### src/rtl/hamming_rx_ctrl.sv
// Hamming(7,4)+parity receive controller: decodes codewords, packs nibble
// pairs into bytes, keeps saturating BER counters. Option: HAMRX_DROP_UNCORR_EN
module hamming_decoder (
    input  logic [6:0] in,
    input  logic       in_parity,
    output logic [3:0] data,
    output logic       error_1bit,
    output logic       error_2bit
);
    logic [2:0] w_syn;
    logic       w_par_err;
    logic [7:0] w_mask;
    logic [7:0] w_fix;

    assign w_syn[0]   = in[0] ^ in[2] ^ in[4] ^ in[6];
    assign w_syn[1]   = in[1] ^ in[2] ^ in[5] ^ in[6];
    assign w_syn[2]   = in[3] ^ in[4] ^ in[5] ^ in[6];
    assign w_par_err  = in_parity ^ (^in);
    assign error_1bit = |w_syn;
    // Nonzero syndrome with consistent overall parity means two flips.
    assign error_2bit = error_1bit & ~w_par_err;

    // Flip the bit at the syndrome position; bit index equals code position.
    always_comb begin
        w_mask = 8'd1 << w_syn;
        w_fix  = {in, 1'b0};
        if (error_1bit & w_par_err)
            w_fix = w_fix ^ w_mask;
    end

    assign data = {w_fix[7], w_fix[6], w_fix[5], w_fix[3]};
endmodule

module hamming_rx_ctrl #(
    parameter int CNT_W = 16
) (
    input  logic             clk,
    input  logic             reset,
    input  logic [7:0]       cw_in,
    input  logic             cw_valid,
    output logic             cw_ready,
    output logic [7:0]       byte_out,
    output logic             byte_valid,
    input  logic             byte_ready,
    output logic             byte_err,
    input  logic             cnt_clr,
    output logic [CNT_W-1:0] nib_cnt,
    output logic [CNT_W-1:0] corr_cnt,
    output logic [CNT_W-1:0] uncorr_cnt
);
    localparam logic [1:0] S_LO  = 2'd0;
    localparam logic [1:0] S_HI  = 2'd1;
    localparam logic [1:0] S_OUT = 2'd2;
    localparam logic [CNT_W-1:0] CNT_MAX = '1;

    logic [1:0]       r_state;
    logic [7:0]       r_byte;
    logic             r_valid;
    logic             r_lo_err;
    logic [CNT_W-1:0] r_nib;
    logic [CNT_W-1:0] r_corr;
    logic [CNT_W-1:0] r_unc;
    logic [3:0]       w_data;
    logic             w_e1;
    logic             w_e2;
    logic             w_acc;
    logic             w_corr;

    hamming_decoder u_dec (
        .in         (cw_in[6:0]),
        .in_parity  (cw_in[7]),
        .data       (w_data),
        .error_1bit (w_e1),
        .error_2bit (w_e2)
    );

    assign cw_ready   = (r_state != S_OUT) | byte_ready;
    assign w_acc      = cw_valid & cw_ready;
    assign w_corr     = w_e1 & ~w_e2;
    assign byte_out   = r_byte;
    assign byte_valid = r_valid;
    assign nib_cnt    = r_nib;
    assign corr_cnt   = r_corr;
    assign uncorr_cnt = r_unc;

`ifdef HAMRX_DROP_UNCORR_EN
    assign byte_err = 1'b0;
`else
    logic r_err;
    assign byte_err = r_err;
`endif

    // Pairing FSM and byte holding register.
    always_ff @(posedge clk) begin
        if (reset) begin
            r_state  <= S_LO;
            r_byte   <= 8'h00;
            r_valid  <= 1'b0;
            r_lo_err <= 1'b0;
`ifndef HAMRX_DROP_UNCORR_EN
            r_err    <= 1'b0;
`endif
        end else begin
            case (r_state)
                S_LO: begin
                    if (w_acc) begin
                        r_byte[3:0] <= w_data;
                        r_lo_err    <= w_e2;
                        r_state     <= S_HI;
                    end
                end
                S_HI: begin
                    if (w_acc) begin
                        r_byte[7:4] <= w_data;
`ifdef HAMRX_DROP_UNCORR_EN
                        if (r_lo_err | w_e2) begin
                            r_state <= S_LO;
                        end else begin
                            r_valid <= 1'b1;
                            r_state <= S_OUT;
                        end
`else
                        r_err   <= r_lo_err | w_e2;
                        r_valid <= 1'b1;
                        r_state <= S_OUT;
`endif
                    end
                end
                S_OUT: begin
                    if (byte_ready) begin
                        r_valid <= 1'b0;
                        if (w_acc) begin
                            r_byte[3:0] <= w_data;
                            r_lo_err    <= w_e2;
                            r_state     <= S_HI;
                        end else begin
                            r_state <= S_LO;
                        end
                    end
                end
                default: r_state <= S_LO;
            endcase
        end
    end

    // Saturating statistics counters; clear beats a simultaneous accept.
    always_ff @(posedge clk) begin
        if (reset || cnt_clr) begin
            r_nib  <= '0;
            r_corr <= '0;
            r_unc  <= '0;
        end else if (w_acc) begin
            if (r_nib != CNT_MAX)
                r_nib <= r_nib + 1'b1;
            if (w_corr && r_corr != CNT_MAX)
                r_corr <= r_corr + 1'b1;
            if (w_e2 && r_unc != CNT_MAX)
                r_unc <= r_unc + 1'b1;
        end
    end
endmodule

### config.mk
export PLATFORM = ihp-sg13g2
export DESIGN_NAME = hamming_rx_ctrl
export DESIGN_NICKNAME = d
export VERILOG_FILES = /design/src/rtl/hamming_rx_ctrl.sv
export SDC_FILE = /design/constraint.sdc
export NUM_CORES = 1
export LEC_CHECK = 0
export BUFFER_PORTS_ARGS = -buffer_cell sg13g2_buf_2
export CAP_MARGIN = 25
export CORE_ASPECT_RATIO = 0.7
export CORE_MARGIN = 20
export CORE_UTILIZATION = 44
export CTS_BUF_LIST = sg13g2_buf_8
export DETAILED_ROUTE_END_ITERATION = 8
export GPL_ROUTABILITY_DRIVEN = 0
export PLACE_DENSITY = 0.69
export SLEW_MARGIN = 10
export SYNTH_ARGS = -nofsm -noshare
export SYNTH_HDL_FRONTEND = slang
export SYNTH_SLANG_ARGS = --single-unit
### constraint.sdc
create_clock -name clk -period 1.6 [get_ports clk]
set_input_delay 0.24 -clock clk [delete_from_list [all_inputs] [get_ports clk]]
set_output_delay 0.24 -clock clk [all_outputs]
set_load 0.03 [all_outputs]
After elaboration in Yosys (flattened, before gate mapping):

Index checks and enable logic that the tools add are counted.

* shift operators: 1
* bitwise logic cells: 19
* muxes and demuxes: 15
* eq/ne operators: 9
* reduce and logical (&&, ||, !) cells: 15
* add/sub/neg operators: 3

Operator list (number)
* $add 16x1->16 const B: 3
* $ne 16x16->1 const B: 3
* $reduce_and 2->1: 5
* $xor 1x1->1: 10
* $mux 4: 2
* $mux 8: 1
* $ne 2x2->1 const B: 4
* $pmux 4 s2: 1
* $shl 1x3->8 const A: 1
* $xor 8x8->8: 1
* $reduce_xor 7->1: 1
* $mux 2: 3
* $pmux 2 s3: 1
* $reduce_and 3->1: 2
* $mux 1: 5
* $and 1x1->1: 4
* $pmux 1 s2: 2
* $reduce_bool 2->1: 2
* $reduce_or 3->1: 1
* $eq 2x1->1 const B: 1
* $eq 2x2->1 const B: 1
* $logic_and 1x1->1: 2
* $logic_not 2->1: 1
* $not 1->1: 2
* other kinds (2): 3

* register bits after elaboration: 61
* bits of input ports: 13
* output and inout port bits: 59

Logic depth before layout (Yosys ltp):

Gate-level depths: netlist of the first run.

* depth in word-level cells: 9
* depth in mapped cells: 9
* mapped depth without buffers: 6

Cells and area by module:

Synthesis of the first run repeated with hierarchy kept, for this count alone.

* cell total of the unflattened synthesis: 385
* area total of the unflattened synthesis: 6071.0 sq um

By module, submodules not included
* hamming_rx_ctrl: instances 1, area each 5633.7 sq um, cells each 348, seq. area each 2988.3 sq um
* hamming_decoder: instances 1, area each 437.3 sq um, cells each 37, seq. area each 0.0 sq um

Worst setup path before layout of the first run:

OpenSTA, ideal clock, no wires.

* path type: input to register
* start: in cw_in[1]
* end: reg r_unc[13], in the netlist uncorr_cnt[13]
* buffers on the path: 2
* stages: 8
* required time: 1482 ps
* arrival time: 1417 ps
* setup slack: 65 ps
* cell sequence: buf_8 xor2_1 xor2_1 nand4_1 buf_4 a221oi_1 nand3_1 mux2_1

* word-level cells in the longest chain between the ends: 7

RTL lines
* start: declaration: line 39 `input logic [7:0] cw_in,`
* $xor 1x1->1 (3 in a row): line 16 `assign w_syn[1] = in[1] ^ in[2] ^ in[5] ^ in[6];`
* $reduce_or 3->1: line 19 `assign error_1bit = |w_syn;`
* $and 1x1->1 (*): line 21 `assign error_2bit = error_1bit & ~w_par_err;`
* $logic_and 1x1->1 (*): line 157 `if (w_e2 && r_unc != CNT_MAX)`
* $reduce_and 2->1 (no source line) (*)
* end signal: assignment: line 158 `r_unc <= r_unc + 1'b1;`
* end: declaration: line 62 `logic [CNT_W-1:0] r_unc;`

Mark *: on every way between the ends. The rest lies on a longest branch, timed or not.
A chain may end at the register's enable or synchronous reset.

Worst setup path in the final report of the first run:

* start: in cw_in[1]
* end: reg r_corr[2], in the netlist corr_cnt[2]

* word-level cells in the longest chain between the ends: 9

RTL lines
* $xor 1x1->1 (3 in a row): line 16
* $reduce_or 3->1: line 19
* $and 1x1->1: line 21
* $not 1->1: line 79 `assign w_corr = w_e1 & ~w_e2;`
* $and 1x1->1 (*): line 79
* $logic_and 1x1->1 (*): line 155 `if (w_corr && r_corr != CNT_MAX)`
* $reduce_and 2->1 (no source line) (*)
* end signal: assignment: line 156 `r_corr <= r_corr + 1'b1;`
* end: declaration: line 61 `logic [CNT_W-1:0] r_corr;`

Marks and branches as above.

==> metrics, run 1 <==
reg2reg start corr_cnt[1]; RR Endpoint corr_cnt[12]; Initial Util 0.459; RSZ-0062 raised after global routing no; clk sinks 61; worst-case reg-to-reg path depth 7; critical path arrival 1.58 ns; crit path from cw_in[1]; leak pwr 423 nW; Post-DP HPWL 10.7 mm; Fin. Hold Viols 0; R2R setup slack 0.16 ns; first-pass GRT wire length 21.1 mm; DIE WIDTH 186 um; Slew Viols, Final 0; Post-synth top flop dfrbpq_1; status finished with violations; sequential share of the synthesized area 0.454; Avg WL per Cell 22.5 um; Syn Area/Cell 15.4 um^2; crit end category flop; Core Rows 26; crit path cell chain buf_2 -> xor2_1 -> xnor2_1 -> and4_1 -> o21ai_1 -> buf_1 -> or3_1 -> a21oi_1; final total power 3.69 mW; Mapped Cells 428; total track usage 0.0691; CP Class input pin to flop; 1st-iter DRT viols 189; violated checks fanout limit; top-count cell post-synth dfrbpq_1; layout cell share with drive strength beyond 1 0.161; fin crit share 0.929; worst path required time 1.69 ns; P&R area growth vs syn 23.6%; f_max 0.673 GHz; max-fanout violation count 1; H-tree depth 4; VDD IR max 7.11 mV; synth cell count leaders 61 x dfrbpq_1, 44 x nor2_1, 37 x a21oi_1, 35 x nand2_1, 33 x o21ai_1; Placeable Area 14300 um^2; Worst Max-Slew Pin Slew 0.389 ns; Yosys reg bits 61; Setup crit end corr_cnt[2]; WHS Path Cells 4; Hold Crit Class input pin to flop; worst skew pair latency 0.22 ns; Final ANT Viol Nets 0; number of global-route vias before repair 3454; Hold Slack 0.274 ns; die area 26500 um^2; CTS buffer count 17; number of setup buffers added after CTS 0; Inserted Diodes 0; Die Y 142 um; gr ovfl total 0; power per cell area 454 nW/um^2; Slowest cell on crit path xnor2_1; Max-Slew Margin vs Limit 0.845; num ports 72; DR DRC count 0; library cells used by synthesis 31; Final setup viols 0; CTS tree built; root buf cell buf_8; Critical Path Fanout Max 8; pin count of the biggest net entering global routing 17; CTS max path bufs 2; slowest stage delay, CP 0.27 ns; max-cap viol count 0; vias per cell 5.77; fin nets 607; clk_skew 0.00326 ns; Ys Warns 1; Pre-Repair DR Iteration Count 5; # Taps 0; crit start category input pin; Period minus WS final 1.49 ns; Yosys top cell area share 0.454; via count 3435; top cells by area, synth dfrbpq_1 45%, a21oi_1 5.1%, nor2_1 4.9%, o21ai_1 4.6%, nand3_1 4.0%; DRT Wirelength 13.4 mm; cell area after synthesis 6580 um^2; Port Buf Inserts 71; Synth area leader dfrbpq_1; initial antenna violation count 0; Final Util 0.567; clk slew on worst S/H paths 0.03 ns
layout make-up:
| class | instances | area [um^2] |
|---|---|---|
| Tie cell | 61 | 443 |
| Sequential cell | 61 | 2990 |
| Inverter | 16 | 87.1 |
| Clock inverter | 3 | 16.3 |
| Multi-Input combinational cell | 325 | 3240 |
| Fill cell | 818 | 6210 |
| Timing Repair Buffer | 112 | 947 |
| Clock buffer | 17 | 401 |
power breakdown:
group / switching (mW) / internal [mW]
Combinational: 0.249 / 0.113
Sequential: 0.0158 / 2.10
Clock: 0.433 / 0.776
repair_timing:
action | 4_1_cts | 5_1_grt
gates resized for setup | 0 | 1
setup endpoints to repair | 0 | 5
hold endpoints to repair | 0 | 0
hold buffers | 0 | 0
worst min-delay path by stage:
stage	startpoint	endpoint	slack [ns]
floorplan	r_lo_err	r_lo_err	0.29
global placement	uncorr_cnt[11]	uncorr_cnt[11]	0.29
detailed placement	nib_cnt[15]	nib_cnt[15]	0.31
CTS	byte_ready	byte_valid	0.26
global route	byte_ready	byte_valid	0.26
finish	byte_ready	byte_valid	0.27
flip-flops by register name, indices dropped and copies added (netlist names):
name,count
nib_cnt,16
byte_valid,1
byte_out,8
corr_cnt,16
byte_err,1
r_state,2
r_lo_err,1
uncorr_cnt,16
cell usage in the layout, fill, tap and decap left out, types with 5 or more instances in the layout:
master / n
nand4_1: 15
a21o_1: 5
xor2_1: 18
xnor2_1: 12
nor3_1: 22
nor2_1: 44
buf_1: 38
dfrbpq_1: 61
or3_1: 11
buf_8: 17
and4_1: 8
nand2b_1: 6
buf_2: 74
and2_1: 11
mux2_1: 5
inv_1: 19
nor4_1: 16
nand2_1: 35
tiehi: 61
a21oi_1: 37
o21ai_1: 33
nand3_1: 29
layer usage:
layer	vias to the layer above	wire length [um]	global-route usage
Metal1	1838	-	-
Metal2	1542	6970	0.165
Metal3	52	6150	0.117
Metal4	3	261	0
Metal5	-	7	0
cells by family (layout without fill, tap and decap cells):
group                     Yosys count  after routing  share of synthesized area
and+or+nand+nor                   210            210                      0.295
AOI/OAI and AO/OA                  80             80                      0.117
DFF                                61             61                      0.454
buffers and inverters              41            148                     0.0524
xor gates and xnor gates           30             30                     0.0662
muxes                               5              5                     0.0138
other                               1             61                    0.00110
through the flow:
stage	setup WS [ns]	instances	setup TNS, ns	instance area [um^2]
floorplan	0.0654	488	0	7010
global placement	0.0395	575	0	7700
detailed placement	-0.0611	575	-0.294	7700
CTS	0.119	595	0	8120
global route	0.0275	595	0	8130
finish	0.113	595	0	8130
worst max-delay path: cells and delay by family:
family	cells	cell delay, ns
XOR/XNOR	2	0.46
AND/OR/NAND/NOR	2	0.42
buffers and inverters	2	0.26
AO/OA/AOI/OAI	2	0.19
(Power assumes the default switching activity.)
==> run 2: changes to the inputs <==
--- a/config.mk
+++ b/config.mk
@@ -5,15 +5,18 @@
 export SDC_FILE = /design/constraint.sdc
 export NUM_CORES = 1
 export LEC_CHECK = 0
+export ABC_AREA = 1
 export BUFFER_PORTS_ARGS = -buffer_cell sg13g2_buf_2
 export CAP_MARGIN = 25
 export CORE_ASPECT_RATIO = 0.7
 export CORE_MARGIN = 20
 export CORE_UTILIZATION = 44
 export CTS_BUF_LIST = sg13g2_buf_8
+export CTS_CLUSTER_DIAMETER = 40
 export DETAILED_ROUTE_END_ITERATION = 8
 export GPL_ROUTABILITY_DRIVEN = 0
 export PLACE_DENSITY = 0.69
+export RECOVER_POWER = 100
 export SLEW_MARGIN = 10
 export SYNTH_ARGS = -nofsm -noshare
 export SYNTH_HDL_FRONTEND = slang
==> run 2 against run 1 <==
The run ends with fanout limit, setup timing unresolved. Worst setup slack lost 0.23 ns. Global-route usage grew 0.097 points. Critical path depth grew 3. Sequential share of layout area shrank 0.74 points. Clock skew grew 0.0011 ns. Non-clock buffer count grew 37. Sequential power is essentially flat. Synthesized cell count shrank 4.2%. Fmax shrank 13%. First-iteration DRC count grew 2.6%. Via count shrank 5.2%. Critical path type is now flop to flop. Largest cell class is now flip-flops and latches. Largest power group unchanged.
==> metrics, run 2 <==
Die Y 139 um (-2.3%); Mapped Cells 410 (-4.2%); most frequent cells in the layout 107 x buf_1, 61 x tiehi, 54 x dfrbpq_1; pin count of the biggest net entering global routing 17 (unchanged); Final ANT Viol Nets 0 (unchanged); R2R setup slack -0.12 ns (-0.28 ns); 1st-iter DRT viols 194 (+2.6%); Core Rows 25 (-3.8%); worst-case reg-to-reg path depth 11 (+4); VDD IR max 16.8 mV (+140%); total track usage 0.0701 (+0.000968); Syn Area/Cell 15.0 um^2 (-2.2%); sequential share of the synthesized area 0.485 (+0.0306); Synth area leader dfrbpq_1; Final Util 0.624 (+0.0578); Avg WL per Cell 20.8 um (-7.4%); Port Buf Inserts 71 (unchanged); Max-Slew Margin vs Limit 0.917 (+0.0722); CTS tree built; Period minus WS final 1.72 ns (+0.232 ns); Fin. Hold Viols 0 (unchanged); Initial Util 0.462 (+0.00341); clk_skew 0.00436 ns (+0.00110 ns); power per cell area 459 nW/um^2 (+1.2%); critical path arrival 1.82 ns (+0.24 ns); top cells by area, synth dfrbpq_1 48%, nand2_1 7.4%, xnor2_1 6.8%, a21oi_1 6.0%, nand3_1 5.7%; Inserted Diodes 0 (unchanged); fin nets 640 (+5.4%); leak pwr 350 nW (-17%); worst path required time 1.70 ns (about the same); CP Class flop to flop; WHS Path Cells 2 (-2); reg2reg start uncorr_cnt[0]; Final setup viols 22 (+22); Pre-Repair DR Iteration Count 7 (+2); violated checks fanout limit, setup timing; cell area after synthesis 6160 um^2 (-6.3%); vias per cell 5.11 (-11%); clk slew on worst S/H paths 0.03 ns (about the same); post-route cell area 8330 um^2 (+2.5%); f_max 0.582 GHz (-13%); Hold Crit Class input pin to flop; Post-synth top flop dfrbpq_1; Critical Path Fanout Max 6 (-2); layout cell share with drive strength beyond 1 0.204 (+0.0427); first-pass GRT wire length 20.5 mm (-3.0%); DR DRC count 0 (unchanged); via count 3257 (-5.2%); DRT Wirelength 13.3 mm (-0.91%); RR Endpoint uncorr_cnt[10]; Placeable Area 13300 um^2 (-7.0%); Area after DPL 7550 um^2 (-2.0%); number of global-route vias before repair 3326 (-3.7%); Hold Startpoint reset; CTS buffer count 17 (unchanged); clk sinks 61 (unchanged); Hold Path End r_state[1]; die area 25200 um^2 (-4.8%); P&R area growth vs syn 35.2%; max-cap viol count 0 (unchanged); synth cell count leaders 63 x nand2_1, 61 x dfrbpq_1, 41 x a21oi_1, 41 x inv_1, 39 x nand3_1; status finished with violations; num ports 72 (unchanged); crit end category flop; H-tree depth 4 (unchanged); Yosys reg bits 61 (unchanged); Ys Warns 1 (unchanged); Slew Viols, Final 0 (unchanged); worst skew pair latency 0.22 ns (about the same); CTS max path bufs 2 (unchanged); worst setup margin -0.118 ns (-0.232 ns); top-count cell post-synth nand2_1; initial antenna violation count 0 (unchanged); crit start category flop; max-fanout violation count 1 (unchanged); fillers 739 (-9.7%); Post-DP HPWL 9.87 mm (-7.7%); fin crit share 1.07 (+0.145); library cells used by synthesis 27 (-13%); Worst Max-Slew Pin Slew 0.208 ns (-0.181 ns); root buf cell buf_8; gr ovfl total 0 (unchanged); Yosys top cell area share 0.485 (+0.0306); # Taps 0 (unchanged); most common cell after layout, fill and taps aside buf_1; DIE WIDTH 181 um (-2.5%); RSZ-0062 raised after global routing yes
run 2: cell types whose count changed after synthesis, moves of 11 or more:
cell     before  now
inv_1        16   41
nor2_2        0   16
o21ai_1      33   16
or3_1        11    0
buf_1        16    3
xnor2_1      12   29
nor4_1       16    2
nand2_1      35   63
run 2: critical path, cell delays in order, from the launching register on:
cell and delay, ns:
dfrbpq_2 0.19, nand2_2 0.06, nor3_2 0.14, nand4_1 0.20, nor3_2 0.15, nand4_1 0.18, nor3_2 0.14, nand3_1 0.20
buf_2 0.16, buf_1 0.09, nand3_1 0.04, a21oi_1 0.06
run 2: how the worst max path moves through the flow:
stage / from / endpoint / slack (ns) / cells past startpoint
2_1_floorplan: nib_cnt[1] / nib_cnt[9] / -0.11 / 12
3_3_place_gp: corr_cnt[2] / corr_cnt[12] / -0.12 / 12
3_5_place_dp: corr_cnt[1] / corr_cnt[12] / -0.13 / 12
4_1_cts: nib_cnt[0] / nib_cnt[0] / 0.001 / 13
5_1_grt: uncorr_cnt[1] / uncorr_cnt[10] / -0.28 / 11
6_report: uncorr_cnt[0] / uncorr_cnt[10] / -0.12 / 11
run 2: what timing repair did:
item	4_1_cts	5_1_grt
pin swaps	9	25
hold endpoints to repair	0	0
hold buffers	0	0
setup buffers	13	16
resized for setup	10	38
setup endpoints to repair	30	45
run 2: per-layer routing:
metal,wire length (um),global-route usage,vias up,share of wire
Metal2,7090,0.171,1450,0.53
Metal5,0,0,-,0
Metal3,5900,0.116,46,0.44
Metal1,-,-,1761,-
Metal4,277,0.000717,0,0.021
run 2: layout make-up:
cell class                      instances  area [um^2]  share of cell area
Tie cell                               61          443              0.0532
Multi-Input combinational cell        294         2930               0.352
Clock buffer                           17          401              0.0481
Clock inverter                         12         65.3             0.00784
Sequential cell                        61         3000               0.360
Timing Repair Buffer                  149         1230               0.148
Inverter                               43          252              0.0303
run 2: cells by family (layout without fill, tap and decap cells):
logic type	count (synthesis)	in the layout	synth area share
simple gates	198	198	0.276
flops	61	61	0.485
compound gates	58	58	0.0857
buf+inv	54	221	0.0630
xor+xnor	38	38	0.0895
other cells	1	61	0.00118
run 2: power breakdown:
part | switching, mW | total, mW | internal (mW)
Sequential | 0.0178 | 2.14 | 2.13
Combinational | 0.275 | 0.427 | 0.152
Clock | 0.463 | 1.26 | 0.793
Total | 0.756 | 3.83 | 3.07
run 2: through the flow:
stage	std cells	setup slack [ns]	setup TNS [ns]	total power [mW]	hold WS, ns
after detailed placement	585	-0.125	-0.687	2.56	0.293
after global routing	637	-0.283	-5.35	3.96	0.154
after floorplan	470	-0.107	-1.36	2.41	0.293
after global placement	585	-0.116	-0.584	2.55	0.291
final	637	-0.118	-1.35	3.83	0.170
after CTS	627	0.00135	0	3.83	0.159
==> run 3: changes to the inputs <==
==> constraint.sdc (replaced) <==
create_clock -name clk -period 1.6 [get_ports clk]
set_input_delay 0.32 -clock clk [delete_from_list [all_inputs] [get_ports clk]]
set_output_delay 0.32 -clock clk [all_outputs]
set_load 0.03 [all_outputs]
==> run 3 against run 2 <==
The flow finishes with violations (fanout limit). Routed wire length decreased by 4.3%. Global-route usage hardly changed. First-iteration DRC count shrank 21%. Critical endpoint is now uncorr_cnt[8].
==> metrics, run 3 (synthesized netlist as in run 2, its figures left out) <==
crit start category flop; Period minus WS final 1.59 ns (-0.130 ns); max-cap viol count 0 (unchanged); gr ovfl total 0 (unchanged); total track usage 0.0697 (-0.000427); Metal3 routed WL 5.56 mm (-5.8%); Cell Count, Final, Fillers Out 644 (+1.1%); P&R area growth vs syn 35.7%; Hold Startpoint reset; CP Class flop to flop; P_sw 0.771 mW (+2.0%); Port Buf Inserts 71 (unchanged); status finished with violations; worst-case reg-to-reg path depth 12 (+1); initial antenna violation count 0 (unchanged); Placeable Area 13300 um^2 (unchanged); Pre-Repair DR Iteration Count 4 (-3); worst skew pair latency 0.23 ns (about the same); worst path required time 1.70 ns (about the same); fin crit share 0.993 (-0.0811); root buf cell buf_8; VDD IR max 10.5 mV (-38%); DR DRC count 0 (unchanged); Die Y 139 um (unchanged); max-fanout violation count 1 (unchanged); dpl ws -0.111 ns (+0.0142 ns); Comb pwr share 0.114 (+0.002); # Taps 0 (unchanged); first-pass GRT wire length 20.3 mm (-0.56%); Fin. Hold Viols 0 (unchanged); crit path cell chain nand2_2 -> nor3_2 -> nand4_1 -> nor3_2 -> nand4_1 -> nor3_2 -> nand3_1 -> buf_4 -> buf_8 -> nand3_1 -> buf_2 -> a21oi_2; Worst Max-Slew Pin Slew 0.265 ns (+0.0570 ns); power per cell area 461 nW/um^2 (+0.34%); wl on Metal2 6.81 mm (-3.9%); Slew Viols, Final 0 (unchanged); Final setup viols 0 (-100%); WHS Path Cells 2 (unchanged); reg2reg start uncorr_cnt[0]; Slowest cell on crit path dfrbpq_2; Area after DPL 7690 um^2 (+1.9%); Post-DP HPWL 9.88 mm (about the same); internal power 3.08 mW (+0.44%); critical path arrival 1.69 ns (-0.13 ns); slowest stage delay, CP 0.19 ns (about the same); Hold Path End byte_valid; clk_skew 0.00549 ns (+0.00113 ns); sw frac 0.200 (+0.00249); Hold Slack 0.244 ns (+0.0743 ns); Final ANT Viol Nets 0 (unchanged); R2R setup slack 0.01 ns (+0.13 ns); Max Used Layer Metal5; Max-Slew Margin vs Limit 0.894 (-0.0228); Metal4 Wirelength 315 um (+14%); CTS buffer count 17 (unchanged); crit end category flop; clock share of power 0.330 (+0.002); num ports 72 (unchanged); RSZ-0062 raised after global routing yes; worst setup margin 0.0115 ns (+0.130 ns); DIE WIDTH 181 um (unchanged); most frequent cells in the layout 128 x buf_1, 61 x tiehi, 54 x dfrbpq_1; H-tree depth 4 (unchanged); 1st-iter DRT viols 153 (-21%); post-route cell area 8360 um^2 (+0.41%); number of global-route vias before repair 3367 (+1.2%); RR Endpoint uncorr_cnt[8]; most common cell after layout, fill and taps aside buf_1; most used cell, CP nor3_2; Core Rows 25 (unchanged); Initial Util 0.462 (unchanged); dpl cells 599 (+2.4%); die area 25200 um^2 (unchanged); sequential share of power 0.556 (-0.004); fillers 777 (+5.1%); Hold Crit Class input pin to flop; leak pwr 338 nW (-3.4%); Hold Buf Count CTS 0 (unchanged); CTS max path bufs 2 (unchanged); Inserted Diodes 0 (unchanged); pin count of the biggest net entering global routing 17 (unchanged); clk sinks 61 (unchanged); layout cell share with drive strength beyond 1 0.172 (-0.0317); Critical Path Fanout Max 8 (+2); DRT Wirelength 12.7 mm (-4.3%); vias per cell 5.03 (-1.6%); clk slew on worst S/H paths 0.03 ns (about the same); CTS tree built; via count 3241 (-0.49%); f_max 0.630 GHz (+8.2%); violated checks fanout limit; fin nets 647 (+1.1%); Avg WL per Cell 19.7 um (-5.4%)
[run 3: changes by cell type in the layout (fill, tap and decap cells not counted), sizes merged]
cell and delta:
buf +7
[run 3: timing repair]
| item | CTS | global route |
|---|---|---|
| setup buffers | 10 | 11 |
| pin swaps | 10 | 20 |
| resized for setup | 8 | 34 |
| endpoints found under the setup margin | 21 | 46 |
[run 3: critical path: cells and delay by family, from the launching register on]
| family | cells | cell delay (ns) |
|---|---|---|
| AND/OR/NAND/NOR | 8 | 0.92 |
| flip-flops | 1 | 0.19 |
| buffers and inverters | 3 | 0.29 |
| AO/OA/AOI/OAI | 1 | 0.05 |
[run 3: cell type report]
class,count,area (um^2),area share
multi-input cells,294,2910,0.348
clock buffers,17,401,0.0479
repair buffers,156,1290,0.154
tie cells,61,443,0.0529
clock inverters,12,65.3,0.00781
inverters,43,250,0.0299
flip-flops and latches,61,3000,0.359
[run 3: how the worst max path moves through the flow]
stage                       start             end  slack (ns)  cells past startpoint
floorplan              nib_cnt[1]      nib_cnt[9]       -0.11                     12
global placement         cw_in[4]     corr_cnt[8]       -0.02                     10
detailed placement       cw_in[4]     byte_out[0]       -0.11                     11
CTS                 uncorr_cnt[0]  uncorr_cnt[10]      0.0006                     12
global route        uncorr_cnt[0]   uncorr_cnt[7]       -0.15                     12
finish              uncorr_cnt[0]   uncorr_cnt[8]        0.01                     12
[run 3: through the flow]
| stage | total power [mW] | setup TNS (ns) | util |
|---|---|---|---|
| floorplan | 2.41 | -1.37 | - |
| global placement | 2.58 | -0.137 | 0.577 |
| detailed placement | 2.59 | -1.46 | 0.577 |
| CTS | 3.88 | 0 | 0.619 |
| global route | 4.01 | -3.28 | 0.627 |
| finish | 3.86 | 0 | 0.627 |
[run 3: power groups by stage]
stage          Combinational (mW)  Clock, mW  Sequential (mW)
2_1_floorplan               0.217          0             2.20
3_3_place_gp                0.421          0             2.16
3_5_place_dp                0.428          0             2.16
4_1_cts                     0.430       1.31             2.14
5_1_grt                     0.493       1.37             2.14
6_report                    0.440       1.27             2.14
[run 3: routing by layer]
layer,vias to the layer above,GRT usage
Metal3,58,0.114
Metal1,1779,-
Metal2,1402,0.171
Metal4,2,0
Metal5,-,0
